<file path="src/rtl/keypad_pkg.sv">
// Shared definitions for the 4x4 keypad matrix scanner: FSM state
// encodings, key-code constants and the (row, column) -> key-code map.
package keypad_pkg;

    typedef enum logic [1:0] {
        ST_SCAN     = 2'd0,
        ST_DEBOUNCE = 2'd1,
        ST_HELD     = 2'd2,
        ST_RELEASE  = 2'd3
    } kp_state_e;

    localparam logic [3:0] KEY_STAR = 4'd14;
    localparam logic [3:0] KEY_HASH = 4'd15;

    // Physical layout: r0=1 2 3 A, r1=4 5 6 B, r2=7 8 9 C, r3=* 0 # D
    function automatic logic [3:0] key_map(input logic [1:0] row, input logic [1:0] col);
        logic [3:0] code;
        case ({row, col})
            4'd0:    code = 4'd1;
            4'd1:    code = 4'd2;
            4'd2:    code = 4'd3;
            4'd3:    code = 4'd10;
            4'd4:    code = 4'd4;
            4'd5:    code = 4'd5;
            4'd6:    code = 4'd6;
            4'd7:    code = 4'd11;
            4'd8:    code = 4'd7;
            4'd9:    code = 4'd8;
            4'd10:   code = 4'd9;
            4'd11:   code = 4'd12;
            4'd12:   code = KEY_STAR;
            4'd13:   code = 4'd0;
            4'd14:   code = KEY_HASH;
            4'd15:   code = 4'd13;
            default: code = 4'd0;
        endcase
        return code;
    endfunction

    // Digits 1..8 light bit (n-1) of the game bus; every other key leaves it dark
    function automatic logic [7:0] digit_onehot(input logic [3:0] code);
        logic [7:0] bus;
        if ((code >= 4'd1) && (code <= 4'd8)) begin
            bus = 8'd1 << (code - 4'd1);
        end else begin
            bus = 8'd0;
        end
        return bus;
    endfunction

endpackage

</file>
<file path="src/rtl/keypad_matrix_scanner_if.sv">
// Board-pin and game-side signals of the keypad scanner.
// master: the scanner itself; slave: the board/game side.
interface keypad_matrix_scanner_if;
    logic [3:0] row_in;     // active-low rows, asynchronous to clk
    logic [3:0] col_drv;    // active-low column drive, one bit low
    logic [7:0] keypad;     // one-hot digit level while held
    logic [3:0] key_code;   // last accepted key
    logic       key_valid;  // one-cycle accept strobe
    logic       key_held;   // key currently held

    modport master (
        input  row_in,
        output col_drv, keypad, key_code, key_valid, key_held
    );

    modport slave (
        output row_in,
        input  col_drv, keypad, key_code, key_valid, key_held
    );
endinterface

</file>
<file path="src/rtl/keypad_tick_gen.sv">
// Free-running prescaler: emits a one-cycle scan tick every SCAN_DIV clocks.
module keypad_tick_gen #(
    parameter int SCAN_DIV = 50000
) (
    input  logic clk,
    input  logic rst,       // asynchronous, active-low
    output logic tick_o
);
    localparam int           DIV_W = (SCAN_DIV > 1) ? $clog2(SCAN_DIV) : 1;
    localparam logic [DIV_W-1:0] DIV_LAST = DIV_W'(SCAN_DIV - 1);

    logic [DIV_W-1:0] div_q;

    // Prescaler counts 0..SCAN_DIV-1 and wraps
    always_ff @(posedge clk or negedge rst) begin
        if (!rst) begin
            div_q <= '0;
        end else if (div_q == DIV_LAST) begin
            div_q <= '0;
        end else begin
            div_q <= div_q + DIV_W'(1);
        end
    end

    assign tick_o = (div_q == DIV_LAST);
endmodule

</file>
<file path="src/rtl/keypad_matrix_scanner.sv">
// 4x4 membrane keypad scanner: rotates an active-low column strobe, samples
// synchronized rows once per scan tick, debounces one key at a time and
// reports it as key code, accept strobe, held level and one-hot digit bus.
// Optional auto-repeat of key_valid while held: define KEYPAD_REPEAT_EN.
module keypad_matrix_scanner
    import keypad_pkg::*;
#(
    parameter int SCAN_DIV       = 50000,
    parameter int DEBOUNCE_SCANS = 4,
    parameter int REPEAT_DELAY   = 64,
    parameter int REPEAT_RATE    = 16
) (
    input  logic clk,
    input  logic rst,       // asynchronous, active-low
    keypad_matrix_scanner_if.master kif
);
    localparam int MAX_A   = (DEBOUNCE_SCANS > REPEAT_DELAY) ? DEBOUNCE_SCANS : REPEAT_DELAY;
    localparam int MAX_CNT = (MAX_A > REPEAT_RATE) ? MAX_A : REPEAT_RATE;
    localparam int CNT_W   = $clog2(MAX_CNT + 1);
    localparam logic [CNT_W-1:0] CNT_ONE  = CNT_W'(1);
    localparam logic [CNT_W-1:0] DEB_LAST = CNT_W'(DEBOUNCE_SCANS - 1);
`ifdef KEYPAD_REPEAT_EN
    localparam logic [CNT_W-1:0] REP_LAST   = CNT_W'(REPEAT_DELAY - 1);
    localparam logic [CNT_W-1:0] REP_RELOAD = CNT_W'(REPEAT_DELAY - REPEAT_RATE);
    logic [CNT_W-1:0] rep_q, rep_d;
`endif

    kp_state_e        state_q, state_d;
    logic [3:0]       sync1_q, sync2_q;
    logic [3:0]       col_q, col_d;
    logic [CNT_W-1:0] cnt_q, cnt_d;
    logic [1:0]       row_q, row_d;
    logic [3:0]       code_q, code_d;
    logic [7:0]       keypad_q, keypad_d;
    logic             valid_q, valid_d;
    logic             held_q, held_d;

    logic       tick_s;
    logic [3:0] rows_low_s;
    logic       one_low_s, all_high_s;
    logic [1:0] row_idx_s, col_idx_s, acc_row_s;
    logic [3:0] col_rot_s;
    logic       accept_s;

    keypad_tick_gen #(.SCAN_DIV(SCAN_DIV)) u_tick (
        .clk    (clk),
        .rst    (rst),
        .tick_o (tick_s)
    );

    // Two-flop synchronizer for the asynchronous row inputs (idle = all high)
    always_ff @(posedge clk or negedge rst) begin
        if (!rst) begin
            sync1_q <= 4'b1111;
            sync2_q <= 4'b1111;
        end else begin
            sync1_q <= kif.row_in;
            sync2_q <= sync1_q;
        end
    end

    assign rows_low_s = ~sync2_q;
    assign all_high_s = (sync2_q == 4'b1111);
    // Exactly one row low; two or more is a ghost and is rejected
    assign one_low_s  = (rows_low_s != 4'd0) && ((rows_low_s & (rows_low_s - 4'd1)) == 4'd0);
    assign col_rot_s  = {col_q[2:0], col_q[3]};

    // Row and driven-column indices from their one-hot/one-cold patterns
    always_comb begin
        case (rows_low_s)
            4'b0010: row_idx_s = 2'd1;
            4'b0100: row_idx_s = 2'd2;
            4'b1000: row_idx_s = 2'd3;
            default: row_idx_s = 2'd0;
        endcase
        case (col_q)
            4'b1101: col_idx_s = 2'd1;
            4'b1011: col_idx_s = 2'd2;
            4'b0111: col_idx_s = 2'd3;
            default: col_idx_s = 2'd0;
        endcase
    end

    // Scan/debounce/hold/release decisions, taken only on a scan tick
    always_comb begin
        state_d   = state_q;
        col_d     = col_q;
        cnt_d     = cnt_q;
        row_d     = row_q;
        code_d    = code_q;
        keypad_d  = keypad_q;
        valid_d   = 1'b0;
        held_d    = held_q;
        accept_s  = 1'b0;
        acc_row_s = row_q;
`ifdef KEYPAD_REPEAT_EN
        rep_d     = rep_q;
`endif
        if (tick_s) begin
            case (state_q)
                ST_SCAN: begin
                    if (one_low_s) begin
                        row_d     = row_idx_s;
                        acc_row_s = row_idx_s;
                        if (DEBOUNCE_SCANS <= 1) begin
                            accept_s = 1'b1;
                        end else begin
                            cnt_d   = CNT_ONE;
                            state_d = ST_DEBOUNCE;
                        end
                    end else begin
                        col_d = col_rot_s;
                    end
                end
                ST_DEBOUNCE: begin
                    if (one_low_s && (row_idx_s == row_q)) begin
                        if (cnt_q >= DEB_LAST) begin
                            accept_s = 1'b1;
                        end else begin
                            cnt_d = cnt_q + CNT_ONE;
                        end
                    end else begin
                        cnt_d   = '0;
                        state_d = ST_SCAN;
                    end
                end
                ST_HELD: begin
                    if (all_high_s) begin
                        if (cnt_q >= DEB_LAST) begin
                            cnt_d   = '0;
                            state_d = ST_RELEASE;
                        end else begin
                            cnt_d = cnt_q + CNT_ONE;
                        end
                    end else begin
                        cnt_d = '0;
                    end
`ifdef KEYPAD_REPEAT_EN
                    // Repeat count restarts whenever the key looks released
                    if (all_high_s) begin
                        rep_d = '0;
                    end else if (rep_q >= REP_LAST) begin
                        valid_d = 1'b1;
                        rep_d   = REP_RELOAD;
                    end else begin
                        rep_d = rep_q + CNT_ONE;
                    end
`endif
                end
                ST_RELEASE: begin
                    keypad_d = 8'd0;
                    held_d   = 1'b0;
                    col_d    = col_rot_s;
                    cnt_d    = '0;
                    state_d  = ST_SCAN;
                end
                default: begin
                    cnt_d   = '0;
                    state_d = ST_SCAN;
                end
            endcase
            if (accept_s) begin
                code_d   = key_map(acc_row_s, col_idx_s);
                keypad_d = digit_onehot(key_map(acc_row_s, col_idx_s));
                valid_d  = 1'b1;
                held_d   = 1'b1;
                cnt_d    = '0;
                state_d  = ST_HELD;
`ifdef KEYPAD_REPEAT_EN
                rep_d    = '0;
`endif
            end else begin
                held_d = held_d;
            end
        end else begin
            valid_d = 1'b0;
        end
    end

    // State and output registers; reset clears everything immediately
    always_ff @(posedge clk or negedge rst) begin
        if (!rst) begin
            state_q  <= ST_SCAN;
            col_q    <= 4'b1110;
            cnt_q    <= '0;
            row_q    <= 2'd0;
            code_q   <= 4'd0;
            keypad_q <= 8'd0;
            valid_q  <= 1'b0;
            held_q   <= 1'b0;
`ifdef KEYPAD_REPEAT_EN
            rep_q    <= '0;
`endif
        end else begin
            state_q  <= state_d;
            col_q    <= col_d;
            cnt_q    <= cnt_d;
            row_q    <= row_d;
            code_q   <= code_d;
            keypad_q <= keypad_d;
            valid_q  <= valid_d;
            held_q   <= held_d;
`ifdef KEYPAD_REPEAT_EN
            rep_q    <= rep_d;
`endif
        end
    end

    assign kif.col_drv   = col_q;
    assign kif.keypad    = keypad_q;
    assign kif.key_code  = code_q;
    assign kif.key_valid = valid_q;
    assign kif.key_held  = held_q;
endmodule
</file>
<file path="src/flat_wrapper.sv">
// flat-port wrapper written by rule: the top's interface ports become plain ports
module keypad_matrix_scanner_flat import keypad_pkg::*;
#(
    parameter int SCAN_DIV       = 50000,
    parameter int DEBOUNCE_SCANS = 4,
    parameter int REPEAT_DELAY   = 64,
    parameter int REPEAT_RATE    = 16
)
  (clk, rst, kif_row_in, kif_col_drv, kif_keypad, kif_key_code, kif_key_valid, kif_key_held);
  keypad_matrix_scanner_if kif_i ();
  input  logic clk;
  input  logic rst;
  input wire logic [$bits(kif_i.row_in)-1:0] kif_row_in;
  output wire logic [$bits(kif_i.col_drv)-1:0] kif_col_drv;
  output wire logic [$bits(kif_i.keypad)-1:0] kif_keypad;
  output wire logic [$bits(kif_i.key_code)-1:0] kif_key_code;
  output wire logic [$bits(kif_i.key_valid)-1:0] kif_key_valid;
  output wire logic [$bits(kif_i.key_held)-1:0] kif_key_held;
  assign kif_i.row_in = kif_row_in;
  assign kif_col_drv = kif_i.col_drv;
  assign kif_keypad = kif_i.keypad;
  assign kif_key_code = kif_i.key_code;
  assign kif_key_valid = kif_i.key_valid;
  assign kif_key_held = kif_i.key_held;
  keypad_matrix_scanner #(.SCAN_DIV(SCAN_DIV), .DEBOUNCE_SCANS(DEBOUNCE_SCANS), .REPEAT_DELAY(REPEAT_DELAY), .REPEAT_RATE(REPEAT_RATE)) u_core (.clk(clk), .rst(rst), .kif(kif_i));
endmodule
</file>
<file path="config.mk">
export PLATFORM = ihp-sg13g2
export DESIGN_NAME = keypad_matrix_scanner_flat
export DESIGN_NICKNAME = d
export VERILOG_FILES = /design/src/rtl/keypad_pkg.sv /design/src/rtl/keypad_matrix_scanner_if.sv /design/src/rtl/keypad_tick_gen.sv /design/src/rtl/keypad_matrix_scanner.sv /design/src/flat_wrapper.sv
export SDC_FILE = /design/constraint.sdc
export NUM_CORES = 1
export LEC_CHECK = 0
export ABC_AREA = 1
export ABC_CLOCK_PERIOD_IN_PS = 1490
export BUFFER_PORTS_ARGS = -buffer_cell sg13g2_buf_2
export CELL_PAD_IN_SITES_DETAIL_PLACEMENT = 0
export CELL_PAD_IN_SITES_GLOBAL_PLACEMENT = 2
export CORE_MARGIN = 25
export CORE_UTILIZATION = 38
export DETAILED_ROUTE_END_ITERATION = 16
export PLACE_DENSITY_LB_ADDON = 0.12
export SYNTH_ARGS = -nofsm -noshare
export SYNTH_HDL_FRONTEND = slang
export SYNTH_SLANG_ARGS = --single-unit
</file>
<file path="constraint.sdc">
create_clock -name clk -period 1.49 [get_ports clk]
set_input_delay 0.0745 -clock clk [delete_from_list [all_inputs] [get_ports clk]]
set_output_delay 0.0745 -clock clk [all_outputs]
set_load 0.03 [all_outputs]
</file>
# Yosys cells after proc, flatten, opt, wreduce, memory -nomap -nowiden

Memory sizes are Yosys's and may differ from the RTL's. A register that Yosys moved wholly into a read port is not among the register bits.
Cells that the tools add are included.

Output and inout bits: 18
Memories: 2
Register bits after elaboration: 49
Input bits: 6
Word-level logic and storage cells: 88
ROM bits: 128

Eq/ne operators: 18
Add/sub/neg operators: 4
Multiplexer cells: 34
Shift operators: 1
Bitwise gates (word level): 2
Reduce and logical (&&, ||, !) cells: 14
Order comparisons: 3

Memories:

| name            | depth | bits a word | read ports | clocked after memory_dff | write ports | line             | RTL |
|---|---|---|---|---|---|---|---|
| (no name shown) | 16    | 4           | 1          | 1                        | 0           | keypad_pkg.sv:18 | `case ({row, col})` |
| (no name shown) | 16    | 4           | 1          | 0                        | 0           | keypad_pkg.sv:18 |  |

Operators by type and width:

| cell                                                               | number |
|---|---|
| two-way mux 7 bit                                                  | 6 |
| one-hot mux 7 bit (4 select lines)                                 | 1 |
| two-way mux 8 bit                                                  | 3 |
| adder 16 x 1 -> 16 bit (second input constant)                     | 1 |
| equality test 16 bit (second input constant)                       | 1 |
| equality test 4 bit (second input constant)                        | 4 |
| two-way mux 16 bit                                                 | 1 |
| two-way mux 2 bit                                                  | 8 |
| two-way mux 4 bit                                                  | 3 |
| one-hot mux 2 bit (3 select lines)                                 | 2 |
| != test 3 x 1 -> 1 bit (second input constant)                     | 3 |
| equality test 4 x 3 -> 1 bit (second input constant)               | 2 |
| two-way mux 1 bit                                                  | 8 |
| one-hot mux 2 bit (4 select lines)                                 | 1 |
| one-hot mux 4 bit (2 select lines)                                 | 1 |
| left shift 1 x 4 -> 8 bit (first input constant)                   | 1 |
| subtractor 4 x 1 -> 4 bit (second input constant)                  | 2 |
| adder 7 x 1 -> 7 bit (second input constant)                       | 1 |
| greater-or-equal comparator 7 x 2 -> 1 bit (second input constant) | 1 |
| AND reduction 3 bit                                                | 2 |
| AND reduction 5 bit                                                | 1 |
| bitwise AND 4 bit                                                  | 1 |
| equality test 2 bit (second input constant)                        | 2 |
| equality test 4 x 2 -> 1 bit (second input constant)               | 1 |
| 15 further kinds                                                   | 19 |

# Logic depth before layout (Yosys ltp)

Gate-level depths: netlist of run 1.

Depth after elaboration: 15
Gate-level depth with buffers: 14
Gate-level depth less buffers: 14

# Cells and area by module

Synthesis of run 1 repeated with hierarchy kept, for this count alone.

Cells, all modules: 262
Area total of the unflattened synthesis: 4176.7 um2

Modules (own cells, without submodules):

| module                | times used | seq. area each (um2) | cells each | area an instance (um2) |
|---|---|---|---|---|
| keypad_matrix_scanner | 1          | 1567.6               | 192        | 2888.5 |
| keypad_tick_gen       | 1          | 783.8                | 70         | 1288.2 |

# Least setup slack after synthesis of run 1

No wires, ideal clock.

Path type: register -> register
Start point: reg u_core.u_tick.div_q[0]
End point: reg u_core.u_tick.div_q[15]
Slack: 0.153 ns
Data arrival time: 1.218 ns
Cell stages (with the launch flop): 10
Cells stage by stage: dfrbpq_1 > nand2_2 > nor3_2 > nand4_1 > nor3_2 > nand3_1 > nor3_2 > nand2_2 > nand2_2 > nor2b_2

Longest elaborated chain between the ends: 2
Elaborated cells between the ends (all ways): 3
Those cells by class: add/sub: 1; eq/ne: 1; mux: 1

Ends and longest elaborated chain:

| item                                                           | line                                         | RTL |
|---|---|---|
| start: declaration                                             | keypad_tick_gen.sv:12                        | `logic [DIV_W-1:0] div_q;` |
| start signal: assignment                                       | keypad_tick_gen.sv:21                        | `div_q <= div_q + DIV_W'(1);` |
| adder 16 x 1 -> 16 bit or equality test 16 bit (tied branches) | keypad_tick_gen.sv:21, keypad_tick_gen.sv:18 |  |
| two-way mux 16 bit (*)                                         | keypad_tick_gen.sv:18                        | `end else if (div_q == DIV_LAST) begin` |

Mark *: on every way between the ends. The rest lies on a longest branch, timed or not.
A chain may end at the register's enable or synchronous reset.

# Worst setup path after layout of run 1

Start point: reg u_core.sync2_q[2]
End point: reg u_core.keypad_q[7] (netlist: u_core.kif.keypad[7])

Longest elaborated chain between the ends: 15
Elaborated cells between the ends (all ways): 30
Those cells by class: add/sub: 2; order compare: 2; eq/ne: 4; shift: 1; mux: 11; bitwise: 2; reduce/logical: 7; memory: 1

Ends and longest elaborated chain:

| item                                                           | line                               | RTL |
|---|---|---|
| start: declaration                                             | keypad_matrix_scanner.sv:29        | `logic [3:0] sync1_q, sync2_q;` |
| start signal: assignment                                       | keypad_matrix_scanner.sv:58        | `sync2_q <= sync1_q;` |
| NOT 4 bit (*)                                                  | keypad_matrix_scanner.sv:62        | `assign rows_low_s = ~sync2_q;` |
| subtractor 4 x 1 -> 4 bit                                      | keypad_matrix_scanner.sv:65        | `assign one_low_s = (rows_low_s != 4'd0) && ((rows_low_s & (rows_low_s - 4'd1)) == 4'd0);` |
| bitwise AND 4 bit                                              | keypad_matrix_scanner.sv:65        |  |
| logical NOT 4 bit                                              | keypad_matrix_scanner.sv:65        |  |
| logical AND 1 bit                                              | keypad_matrix_scanner.sv:65        |  |
| two-way mux 2 bit                                              | keypad_matrix_scanner.sv:102       | `if (one_low_s) begin` |
| two-way mux 2 bit                                              | keypad_matrix_scanner.sv:100       | `case (state_q)` |
| two-way mux 2 bit                                              | keypad_matrix_scanner.sv:99        | `if (tick_s) begin` |
| memory read (16 x 4 bit)                                       | --                                 |  |
| two-way mux 4 bit                                              | keypad_matrix_scanner.sv:162       | `if (accept_s) begin` |
| two-way mux 4 bit                                              | keypad_matrix_scanner.sv:99        |  |
| subtractor 4 x 1 -> 4 bit (tied with other cells)              | keypad_pkg.sv:44                   | `bus = 8'd1 << (code - 4'd1);` |
| left shift 1 x 4 -> 8 bit or logical AND 1 bit (tied branches) | keypad_pkg.sv:44, keypad_pkg.sv:43 |  |
| two-way mux 8 bit                                              | keypad_pkg.sv:43                   | `if ((code >= 4'd1) && (code <= 4'd8)) begin` |
| two-way mux 8 bit                                              | keypad_matrix_scanner.sv:162       |  |
| end signal: assignment                                         | keypad_matrix_scanner.sv:200       | `keypad_q <= keypad_d;` |
| end: declaration                                               | keypad_matrix_scanner.sv:34        | `logic [7:0] keypad_q, keypad_d;` |

Mark *: on every way between the ends. The rest lies on a longest branch, timed or not. The select of a mux whose other input is x is not followed.

==> results of run 1 <==
-- sequential cells by signal, indices dropped and copies added (netlist names) --
name                  count
u_core.kif.keypad         8
u_core.row_q              2
u_core.kif.col_drv        4
u_core.sync2_q            4
u_core.kif.key_valid      1
u_core.sync1_q            4
u_core.cnt_q              2
u_core.u_tick.div_q      16
u_core.kif.key_code       4
u_core.kif.key_held       1
u_core.state_q            2
-- power breakdown --
| group | internal [uW] | switching [uW] |
|---|---|---|
| clock network | 222 | 265 |
| registers | 1730 | 3.72 |
| logic | 34.8 | 49.0 |
-- cells in the final DEF (no fill, tap or decap), types with 3 or more instances in the layout --
cell	n
xor2_1	4
dfrbpq_2	4
buf_2	26
nor2b_2	3
nand3_1	19
inv_2	5
dfrbpq_1	44
nand2_2	13
nor2b_1	7
nor2_1	14
nor3_2	5
nand2_1	73
buf_4	10
o21ai_1	14
nor3_1	12
nand4_1	5
xnor2_1	5
a21oi_1	6
buf_1	34
dlygate4sd3_1	4
nor2_2	9
inv_1	31
-- metrics by stage --
| stage | TNS, ns | cells | util | hold WS [ns] | power [uW] |
|---|---|---|---|---|---|
| 6_report | 0 | 361 | 0.475 | 0.0579 | 2310 |
| 5_1_grt | -0.314 | 361 | 0.475 | 0.0404 | 2400 |
| 4_1_cts | 0 | 344 | 0.453 | 0.0537 | 2310 |
| 3_5_place_dp | -0.0288 | 331 | 0.434 | 0.184 | 1820 |
| 3_3_place_gp | -0.158 | 331 | 0.434 | 0.183 | 1820 |
| 2_1_floorplan | 0 | 286 | - | 0.125 | 1780 |
-- area by class of cell --
cell class	count	area (um^2)	area share
timing repair buffer	66	586	0.114
inverter	36	205	0.0398
clock buffer	9	131	0.0254
multi-input combinational	202	1870	0.363
sequential	48	2360	0.458
-- what timing repair did --
item / 4_1_cts / 5_1_grt
gates resized for setup: 2 / 33
endpoints found under the setup margin: 4 / 15
hold buffers: 4 / 0
pin swaps: 0 / 12
endpoints found under the hold margin: 4 / 0
setup buffers: 0 / 17
-- critical path, stage by stage, from the launching register on --
cell and delay (ns):
dfrbpq_2 0.21, nor2_2 0.05, buf_1 0.07, a21oi_2 0.07
nand3_1 0.12, buf_2 0.11, nand2_2 0.05, nand2_2 0.11
inv_1 0.07, nand2_1 0.06, nand3_1 0.06, buf_4 0.11
nor2b_2 0.11, nand2_1 0.07, nand2_1 0.04
-- final timing paths --
check                                            start                           endpoint  slack (ns)
max                        u_core.sync2_q[2]$_DFF_PN1_   u_core.kif.keypad[7]$_DFFE_PN0P_        0.09
min                                                rst  u_core.kif.col_drv[2]$_DFFE_PN1P_        0.06
max reg2reg                u_core.sync2_q[2]$_DFF_PN1_   u_core.kif.keypad[7]$_DFFE_PN0P_        0.09
min reg2reg                u_core.sync1_q[0]$_DFF_PN1_        u_core.sync2_q[0]$_DFF_PN1_        0.19
max in group asynchronous                          rst   u_core.u_tick.div_q[1]$_DFF_PN0_        0.93
min in group clk           u_core.sync1_q[0]$_DFF_PN1_        u_core.sync2_q[0]$_DFF_PN1_        0.19
-- kinds of logic (layout without fill, tap and decap cells) --
family / count (synthesis) / after routing / share of synthesized area
compound gates: 24 / 24 / 0.0520
simple gates: 168 / 168 / 0.325
xor+xnor: 9 / 9 / 0.0302
flops: 48 / 48 / 0.543
mux: 1 / 1 / 0.00419
buf+inv: 36 / 111 / 0.0457
-- cells in the mapped netlist, drive strengths merged --
cell type,n
a21o,2
a21oi,8
and2,2
and3,1
dfrbpq,48
inv,36
mux2,1
nand2,86
nand2b,3
nand3,19
nand3b,1
nand4,5
nor2,23
nor2b,10
nor3,17
nor4,1
o21ai,14
xnor2,5
xor2,4
-- routing by layer --
metal	vias up	wire length [um]	global-route usage
Metal5	-	12	0
Metal1	1108	-	-
Metal4	2	57	0
Metal2	858	4120	0.110
Metal3	12	3240	0.0713
==> impl_results.md, run 1 <==
- Status: complete, no violations
- Final Slew Violations: 0
- Pre-antenna DRT Iters: 4
- Largest net degree at the start of global routing: 9
- Slew margin rel.: 0.914
- Cell Rows: 27
- CP max FO: 7
- Nets: around 370
- Worst Reg-to-Reg Cells: 14
- Max-cap check violation count: 0
- Maximum vdd ir drop: 4.40 mV
- Crit share post-route: 0.936
- Filler cells: 677
- Initial Util: 0.400
- Port Buf Inserts: 23
- Root Buffer: buf_4
- Dpl ws: -0.0108 ns
- Clock latency at the later pin of the worst-skew pair: 0.23 ns
- DRT iter0 DRCs: 70
- Worst-path clk slew: 0.04 ns
- Well Taps: 0
- # diodes: 0
- Synthesis-stage register bit count: 48
- Post-route cell area: 0.00515 mm^2
- Post-DRT Antenna Nets: 0
- Setup Viol. Count Final: 0
- Critical path arrival: roughly 1.5 ns
- CTS tree: done
- Syn Std Cell Area: roughly 0.0043 mm^2
- Worst-Margin Slew: 0.216 ns
- Post-detail-place hpwl: 5650 um
- Via Count: about 2000
- Yosys cell types: 24
- GPL Wtd Cong: 0.486
- Post-route setup slack: 0.0947 ns
- Leak Pwr: 0.372 uW
- PD cells: 448 mW/mm^2
- Critical Path RT: 1.61 ns
- Post-synth top area share: 0.543
- Mapped Cells: 286
- Avg Inst Size Synth: roughly 15 um^2
- WL per Instance: between 20 and 25 um
- Io pins: 24
- DRC: 0
- Number of global-route vias before repair: 2042
- Total Routing Usage GR: 0.0443
- Die H: 157 um
- Total Die Area: between 0.02 and 0.025 mm^2
- H-tree depth: 3
- CP Capture Type: register
- Grt total ovfl: 0
- Syn Nets: 292
- Max Clock Skew: 0.00522 ns
- CTS Buffer Depth: 2
- Hold WC Path Type: input port to async pin
- Vias per inst: 5.48
- Worst Setup Start Kind: register
- Clock sinks: 48
- Max-fanout violation count: 0
- Post-layout min period: 1.40 ns
- Cts bufs inserted: 9
- Area contributors post-synth: dfrbpq_1, nand2_1, inv_1
- Initial antenna violation count: 0
- Syn-to-layout area delta: 18.9%
- Cell Area, Placed: ~0.0047 mm^2
- Total wire length: around 7400 um
- Share of cells above drive strength 1: 0.222
- First-pass GRT wire length: 12100 um
- Die W: 157 um
- Critical path type: register to register
- Final-report hold violation count: 0
- Core Box Area: approximately 0.011 mm^2
- Fmax: 717 MHz
- Yosys warns: 1
- Seq/Total Area, Yosys: 0.543
- Area leader, netlist: dfrbpq_1
No activity file was read; power rests on OpenSTA's default activity.
==> run 2, diff against run 1 <==
--- a/config.mk
+++ b/config.mk
@@ -5,15 +5,14 @@
 export SDC_FILE = /design/constraint.sdc
 export NUM_CORES = 1
 export LEC_CHECK = 0
-export ABC_AREA = 1
-export ABC_CLOCK_PERIOD_IN_PS = 1490
+export ABC_AREA = 0
 export BUFFER_PORTS_ARGS = -buffer_cell sg13g2_buf_2
 export CELL_PAD_IN_SITES_DETAIL_PLACEMENT = 0
 export CELL_PAD_IN_SITES_GLOBAL_PLACEMENT = 2
 export CORE_MARGIN = 25
-export CORE_UTILIZATION = 38
+export CORE_UTILIZATION = 39
 export DETAILED_ROUTE_END_ITERATION = 16
-export PLACE_DENSITY_LB_ADDON = 0.12
+export PLACE_DENSITY_LB_ADDON = 0.08
 export SYNTH_ARGS = -nofsm -noshare
 export SYNTH_HDL_FRONTEND = slang
 export SYNTH_SLANG_ARGS = --single-unit
==> run 2 against run 1 <==
Register-to-register slack hardly changed. Critical path depth is 5 lower. Critical path type unchanged. Cell count is 0.55% higher.
==> impl_results.md, run 2 <==
- Status: complete, no violations
- Crit. Startpoint: u_core.sync2_q[3]$_DFF_PN1_
- Leak Pwr: 0.396 uW (+6.5%)
- Share of cells above drive strength 1: 0.185 (-0.0370)
- Core Box Area: 0.0115 mm^2 (+6.0%)
- Clock latency at the later pin of the worst-skew pair: 0.23 ns (about the same)
- Syn Nets: 292 (unchanged)
- Synthesis-stage register bit count: 48 (unchanged)
- Clock Power Share: 0.215 (+0.004)
- Switching Fraction: 0.146 (+0.00831)
- Post-route setup slack: 0.101 ns (+0.00672 ns)
- Dpl ws: -0.00638 ns (+0.00441 ns)
- Mapped Cells: 286 (unchanged)
- Max-cap check violation count: 0 (unchanged)
- GPL Wtd Cong: 0.459 (-5.5%)
- Die W: 159 um (+1.7%)
- WL per Instance: 23.5 um (+14%)
- Max-fanout violation count: 0 (unchanged)
- DRT iter0 DRCs: 94 (+34%)
- Yosys warns: 1 (unchanged)
- CTS tree: done
- Max FFs per register: 16 (unchanged)
- Psw: 342 uW (+7.5%)
- Combinational power share: 0.043 (+0.007)
- WL Metal3: 3640 um (+12%)
- Total wire length: 8540 um (+15%)
- Syn Std Cell Area: 0.00466 mm^2 (+7.7%)
- Synth Flop Type: dfrbpq_1
- Slew margin rel.: 0.902 (-0.0116)
- Port Buf Inserts: 23 (unchanged)
- Area contributors post-synth: dfrbpq_1, nand2_1, o21ai_1
- Synth cell count leaders: dfrbpq_1, nand2_1, o21ai_1
- Grt total ovfl: 0 (unchanged)
- Post-synth top area share: 0.504 (-0.0387)
- Hold slack: 0.0839 ns (+0.0260 ns)
- Well Taps: 0 (unchanged)
- Nets: 371 (+0.54%)
- Largest net degree at the start of global routing: 9 (unchanged)
- Total Routing Usage GR: 0.0477 (+0.00343)
- DRC: 0 (unchanged)
- Cell Rows: 28 (+3.7%)
- Fmax: 720 MHz (+0.48%)
- Io pins: 24 (unchanged)
- Worst-path clk slew: 0.05 ns (about the same)
- Die H: 159 um (+1.7%)
- Final Slew Violations: 0 (unchanged)
- P_int: 2000 uW (+0.44%)
- RSZ-0062 raised after global routing: yes
- H-tree depth: 3 (unchanged)
- Most frequent cell after synthesis: dfrbpq_1
- Setup Viol. Count Final: 0 (unchanged)
- Post-layout min period: 1.39 ns (-0.00672 ns)
- Hold WC Path Type: input port to async pin
- Crit share post-route: 0.932 (-0.00451)
- Critical path arrival: 1.49 ns (-0.02 ns)
- Cts bufs inserted: 9 (unchanged)
- Number of global-route vias before repair: 2270 (+11%)
- Root Buffer: buf_4
- PD cells: 431 mW/mm^2 (-3.8%)
- Syn-to-layout area delta: 16.4%
- Via Count: 2198 (+11%)
- Maximum vdd ir drop: 9.35 mV (+110%)
- Area leader, netlist: dfrbpq_1
- Worst Setup Start Kind: register
- CP max FO: 7 (unchanged)
- Seq/Total Area, Yosys: 0.504 (-0.0387)
- Total Die Area: 0.0254 mm^2 (+3.3%)
- Pre-antenna DRT Iters: 4 (unchanged)
- CTS Buffer Depth: 2 (unchanged)
- Post-detail-place hpwl: 6450 um (+14%)
- Most flops, register: u_core.u_tick.div_q
- Final-report hold violation count: 0 (unchanged)
- Clock sinks: 48 (unchanged)
- Wl on Metal2: 4710 um (+14%)
- Vias per inst: 6.06 (+10%)
- CP Capture Type: register
- Reg-to-reg startpoint: u_core.sync2_q[3]$_DFF_PN1_
- Critical Path RT: 1.59 ns (-0.02 ns)
- Most frequent cells in the layout: dfrbpq_1, buf_1, nand2_1, buf_2, o21ai_1
- Initial Util: 0.406 (+0.00611)
- First-pass GRT wire length: 14100 um (+16%)
- Commonest non-fill, non-tap cell in the layout: dfrbpq_1
- # diodes: 0 (unchanged)
- Yosys cell types: 33 (+38%)
- Post-DRT Antenna Nets: 0 (unchanged)
- Critical path type: register to register
- Routed wl Metal4: 191 um (+240%)
- Sequential share of power: 0.742 (-0.010)
- Initial antenna violation count: 0 (unchanged)
- Worst-Margin Slew: 0.246 ns (+0.0291 ns)
- Top sig layer: Metal4
- Max Clock Skew: 0.00768 ns (+0.00246 ns)
- Avg Inst Size Synth: 16.3 um^2 (+7.7%)
- Filler cells: 715 (+5.6%)
==> run 2: cell count changes after synthesis, sizes merged, moves of 5 or more <==
cell   before  now
nand2      86   43
inv        36   15
o21ai      14   29
buf         0   14
nor3       17    8
xnor2       5   14
and2        2    9
nor2       23   17
a21oi       8   13
nor4        1    6
==> run 2: power by group through the flow <==
stage	registers, uW	clock network, uW	logic, uW
4_1_cts	1730	528	94.3
3_3_place_gp	1760	0	87.2
6_report	1740	504	100
2_1_floorplan	1750	0	52.9
5_1_grt	1730	573	113
3_5_place_dp	1760	0	87.1
==> run 2: layout make-up <==
| class | count | area [um^2] | share of cell area |
|---|---|---|---|
| Multi-Input combinational cell | 209 | 2130 | 0.393 |
| Sequential cell | 48 | 2360 | 0.434 |
| Clock buffer | 9 | 131 | 0.0241 |
| Timing Repair Buffer | 82 | 724 | 0.133 |
| Inverter | 15 | 85.3 | 0.0157 |
==> run 2: per-stage QoR <==
stage	cells	area, um^2	TNS (ns)	power (uW)	util
2_1_floorplan	286	4660	0	1810	-
3_3_place_gp	334	5030	-0.158	1840	0.438
3_5_place_dp	334	5030	-0.00842	1840	0.438
4_1_cts	347	5250	0	2360	0.457
5_1_grt	363	5430	-0.0688	2420	0.473
6_report	363	5430	0	2340	0.473
==> run 2: worst max-delay path, cell delays in order, from the launching register on <==
cell and delay [ns]:
dfrbpq_2 0.22, buf_2 0.09, xnor2_1 0.10, nor4_2 0.13
nand2b_1 0.12, nand3_1 0.14, buf_1 0.12, a21oi_2 0.09
nand4_1 0.13, o21ai_1 0.12
==> run 2: path summary, 6_finish.rpt <==
check	to	slack, ns	cells after the start
max in group asynchronous	u_core.kif.keypad[3]$_DFFE_PN0P_	0.94	3
worst max-delay path	u_core.kif.keypad[1]$_DFFE_PN0P_	0.10	9
worst min-delay path	u_core.u_tick.div_q[2]$_DFF_PN0_	0.08	1
min in group clk	u_core.sync2_q[2]$_DFF_PN1_	0.19	0
worst max register to register	u_core.kif.keypad[1]$_DFFE_PN0P_	0.10	9
worst min register to register	u_core.sync2_q[2]$_DFF_PN1_	0.19	0
==> run 2: kinds of logic after synthesis <==
| group | count (synthesis) | synth area share |
|---|---|---|
| xor gates and xnor gates | 21 | 0.0654 |
| muxes | 3 | 0.0117 |
| AOI/OAI and AO/OA | 48 | 0.0969 |
| buffers and inverters | 29 | 0.0518 |
| DFF | 48 | 0.504 |
| and+or+nand+nor | 137 | 0.270 |
==> run 2: per-layer routing <==
layer | GRT usage | up-vias
Metal1 | - | 1165
Metal2 | 0.122 | 1007
Metal3 | 0.0729 | 26
Metal5 | 0 | -
Metal4 | 0.00192 | 0
==> run 2: repair_timing <==
item,in CTS,in global routing
resized for setup,2,18
pin swaps,0,12
hold buffers,4,0
setup buffers,0,16
setup endpoints to repair,4,14
hold endpoints to repair,4,0
==> run 3, diff against run 2 <==
--- a/config.mk
+++ b/config.mk
@@ -13,6 +13,7 @@
 export CORE_UTILIZATION = 39
 export DETAILED_ROUTE_END_ITERATION = 16
 export PLACE_DENSITY_LB_ADDON = 0.08
+export REMOVE_ABC_BUFFERS = 1
 export SYNTH_ARGS = -nofsm -noshare
 export SYNTH_HDL_FRONTEND = slang
 export SYNTH_SLANG_ARGS = --single-unit
==> run 3 against run 2 <==
Clock power fell by 0.8%. Wire length decreased by 2.2%. Critical path type unchanged. Critical endpoint is now u_core.kif.keypad[2]$_DFFE_PN0P_. Utilization shrank 0.11 points. Sequential power barely moved. Largest power group unchanged. Maximum frequency fell by 1.8%. First-iteration DRC count rose by 32%. Largest cell class unchanged.
==> impl_results.md, run 3 (same netlist as run 2, synthesis figures left out) <==
- Status: complete, no violations
- Initial antenna violation count: 0 (unchanged)
- CTS tree: done
- Wl on Metal2: 4470 um (-5.1%)
- Leak Pwr: 0.400 uW (+1.1%)
- Die W: 159 um (unchanged)
- Post-detail-place hpwl: 6430 um (-0.29%)
- Worst-Margin Slew: 0.265 ns (+0.0190 ns)
- DRT iter0 DRCs: 124 (+32%)
- Max-fanout violation count: 0 (unchanged)
- Cts bufs inserted: 9 (unchanged)
- R2R Setup Slk: 0.08 ns (-0.02 ns)
- Filler cells: 709 (-0.84%)
- Critical Path RT: 1.59 ns (about the same)
- WL per Instance: 23.1 um (-1.7%)
- RSZ-0062 raised after global routing: yes
- Setup Viol. Count Final: 0 (unchanged)
- Worst Reg-to-Reg Cells: 8 (-1)
- Hold WC Path Type: input port to async pin
- GPL Wtd Cong: 0.471 (+2.6%)
- Critical Path Slowest Stage Cell: or4_1
- Commonest non-fill, non-tap cell in the layout: buf_1
- Die H: 159 um (unchanged)
- Syn-to-layout area delta: 16.2%
- Well Taps: 0 (unchanged)
- Slew margin rel.: 0.894 (-0.00759)
- Crit path cell chain: or4_1 > o21ai_1 > buf_2 > nand3_1 > a21oi_2 > and2_2 > nand4_1 > o21ai_1
- PD cells: 431 mW/mm^2 (about the same)
- Routed wl Metal4: 60 um (-69%)
- WL Metal3: 3820 um (+4.9%)
- Critical path type: register to register
- Crit share post-route: 0.949 (+0.0166)
- Reg2reg end: u_core.kif.keypad[2]$_DFFE_PN0P_
- Total Routing Usage GR: 0.0477 (-0.0000766)
- Max Clock Skew: 0.00915 ns (+0.00147 ns)
- Via Count: 2122 (-3.5%)
- CP max FO: 4 (-3)
- First-pass GRT wire length: 13700 um (-2.7%)
- Post-layout min period: 1.41 ns (+0.0247 ns)
- Maximum vdd ir drop: 3.65 mV (-61%)
- Final Slew Violations: 0 (unchanged)
- Reg-to-reg startpoint: u_core.state_q[1]$_DFFE_PN0P_
- Post-route cell area: 0.00541 mm^2 (-0.23%)
- Share of cells above drive strength 1: 0.180 (-0.00452)
- Largest net degree at the start of global routing: 9 (unchanged)
- Total wire length: 8350 um (-2.2%)
- Core Box Area: 0.0115 mm^2 (unchanged)
- Max FFs per register: 16 (unchanged)
- Io pins: 24 (unchanged)
- Initial Util: 0.406 (unchanged)
- Fmax: 708 MHz (-1.8%)
- CP max stage delay: 0.21 ns (about the same)
- Port Buf Inserts: 23 (unchanged)
- Post-DRT Antenna Nets: 0 (unchanged)
- Critical path arrival: 1.52 ns (+0.03 ns)
- H-tree depth: 3 (unchanged)
- Root Buffer: buf_4
- Pre-antenna DRT Iters: 6 (+2)
- Post-route setup slack: 0.0767 ns (-0.0247 ns)
- Vias per inst: 5.88 (-2.9%)
- Nets: 369 (-0.54%)
- Final-report hold violation count: 0 (unchanged)
- # diodes: 0 (unchanged)
- Max-cap check violation count: 0 (unchanged)
- Non-Filler Instances: 361 (-0.55%)
- Most flops, register: u_core.u_tick.div_q
- Dpl ws: -0.0135 ns (-0.00710 ns)
- CP Capture Type: register
- Number of global-route vias before repair: 2168 (-4.5%)
- Worst-path clk slew: 0.05 ns (about the same)
- DRC: 0 (unchanged)
- # placed instances: 341 (+2.1%)
- Cell Rows: 28 (unchanged)
- TNS Setup: 0 ns (unchanged)
- Cell Area, Placed: 0.00505 mm^2 (+0.40%)
- Most frequent cells in the layout: buf_1, dfrbpq_1, nand2_1, o21ai_1, buf_2
- Most common cell on crit path: o21ai_1
- Clock sinks: 48 (unchanged)
- Worst Setup Start Kind: register
- Clock latency at the later pin of the worst-skew pair: 0.24 ns (about the same)
- CTS Buffer Depth: 2 (unchanged)
- Grt total ovfl: 0 (unchanged)
- Total Die Area: 0.0254 mm^2 (unchanged)
==> run 3: changes by cell type in the layout (fill, tap and decap cells not counted), moves of 2 or more <==
cell and change:
buf_1 +2, buf_2 -6, buf_4 +2, dfrbpq_1 -2
dfrbpq_2 +2
==> run 3: area by class of cell <==
| type | count | area, um^2 | share of cell area |
|---|---|---|---|
| Inverter | 15 | 85.3 | 0.0158 |
| Timing Repair Buffer | 80 | 713 | 0.132 |
| Multi-Input combinational cell | 209 | 2120 | 0.392 |
| Sequential cell | 48 | 2360 | 0.436 |
| Clock buffer | 9 | 131 | 0.0241 |
==> run 3: critical path, delay by kind of cell (launching register included) <==
family	cells	cell delay (ns)
AOI/OAI and AO/OA	3	0.35
buffers and inverters	1	0.12
DFF	1	0.20
and+or+nand+nor	4	0.61
==> run 3: stage by stage <==
step           hold slack (ns)  utilization  total power [uW]
2_1_floorplan            0.125            -              1800
3_3_place_gp             0.184        0.440              1840
3_5_place_dp             0.184        0.440              1840
4_1_cts                 0.0385        0.457              2350
5_1_grt                 0.0157        0.472              2420
6_report                0.0448        0.472              2330
==> run 3: how the worst max path moves through the flow <==
stage,start,to,cells past startpoint
global route,u_core.state_q[0]$_DFFE_PN0P_,u_core.kif.keypad[2]$_DFFE_PN0P_,8
detailed placement,u_core.sync2_q[3]$_DFF_PN1_,u_core.kif.keypad[7]$_DFFE_PN0P_,9
finish,u_core.state_q[1]$_DFFE_PN0P_,u_core.kif.keypad[2]$_DFFE_PN0P_,8
floorplan,u_core.state_q[0]$_DFFE_PN0P_,u_core.kif.keypad[0]$_DFFE_PN0P_,7
global placement,u_core.sync2_q[2]$_DFF_PN1_,u_core.kif.keypad[7]$_DFFE_PN0P_,9
CTS,u_core.sync2_q[3]$_DFF_PN1_,u_core.kif.keypad[7]$_DFFE_PN0P_,9
==> run 3: metal layers <==
metal	share of wire	track usage
Metal3	0.46	0.0778
Metal4	0.0072	0
Metal2	0.54	0.117
Metal5	0	0
==> run 3: power breakdown <==
group	internal, uW	total, uW	switching (uW)
sequential	1730	1740	5.65
clock	222	500	277
combinational	44.0	98.7	54.7
==> run 3: timing repair <==
| item | in CTS | in global routing |
|---|---|---|
| setup buffers | 0 | 7 |
| hold buffers | 4 | 0 |
| pin swaps | 2 | 15 |
| endpoints found under the hold margin | 4 | 0 |
| resized for setup | 1 | 20 |
| endpoints found under the setup margin | 3 | 13 |
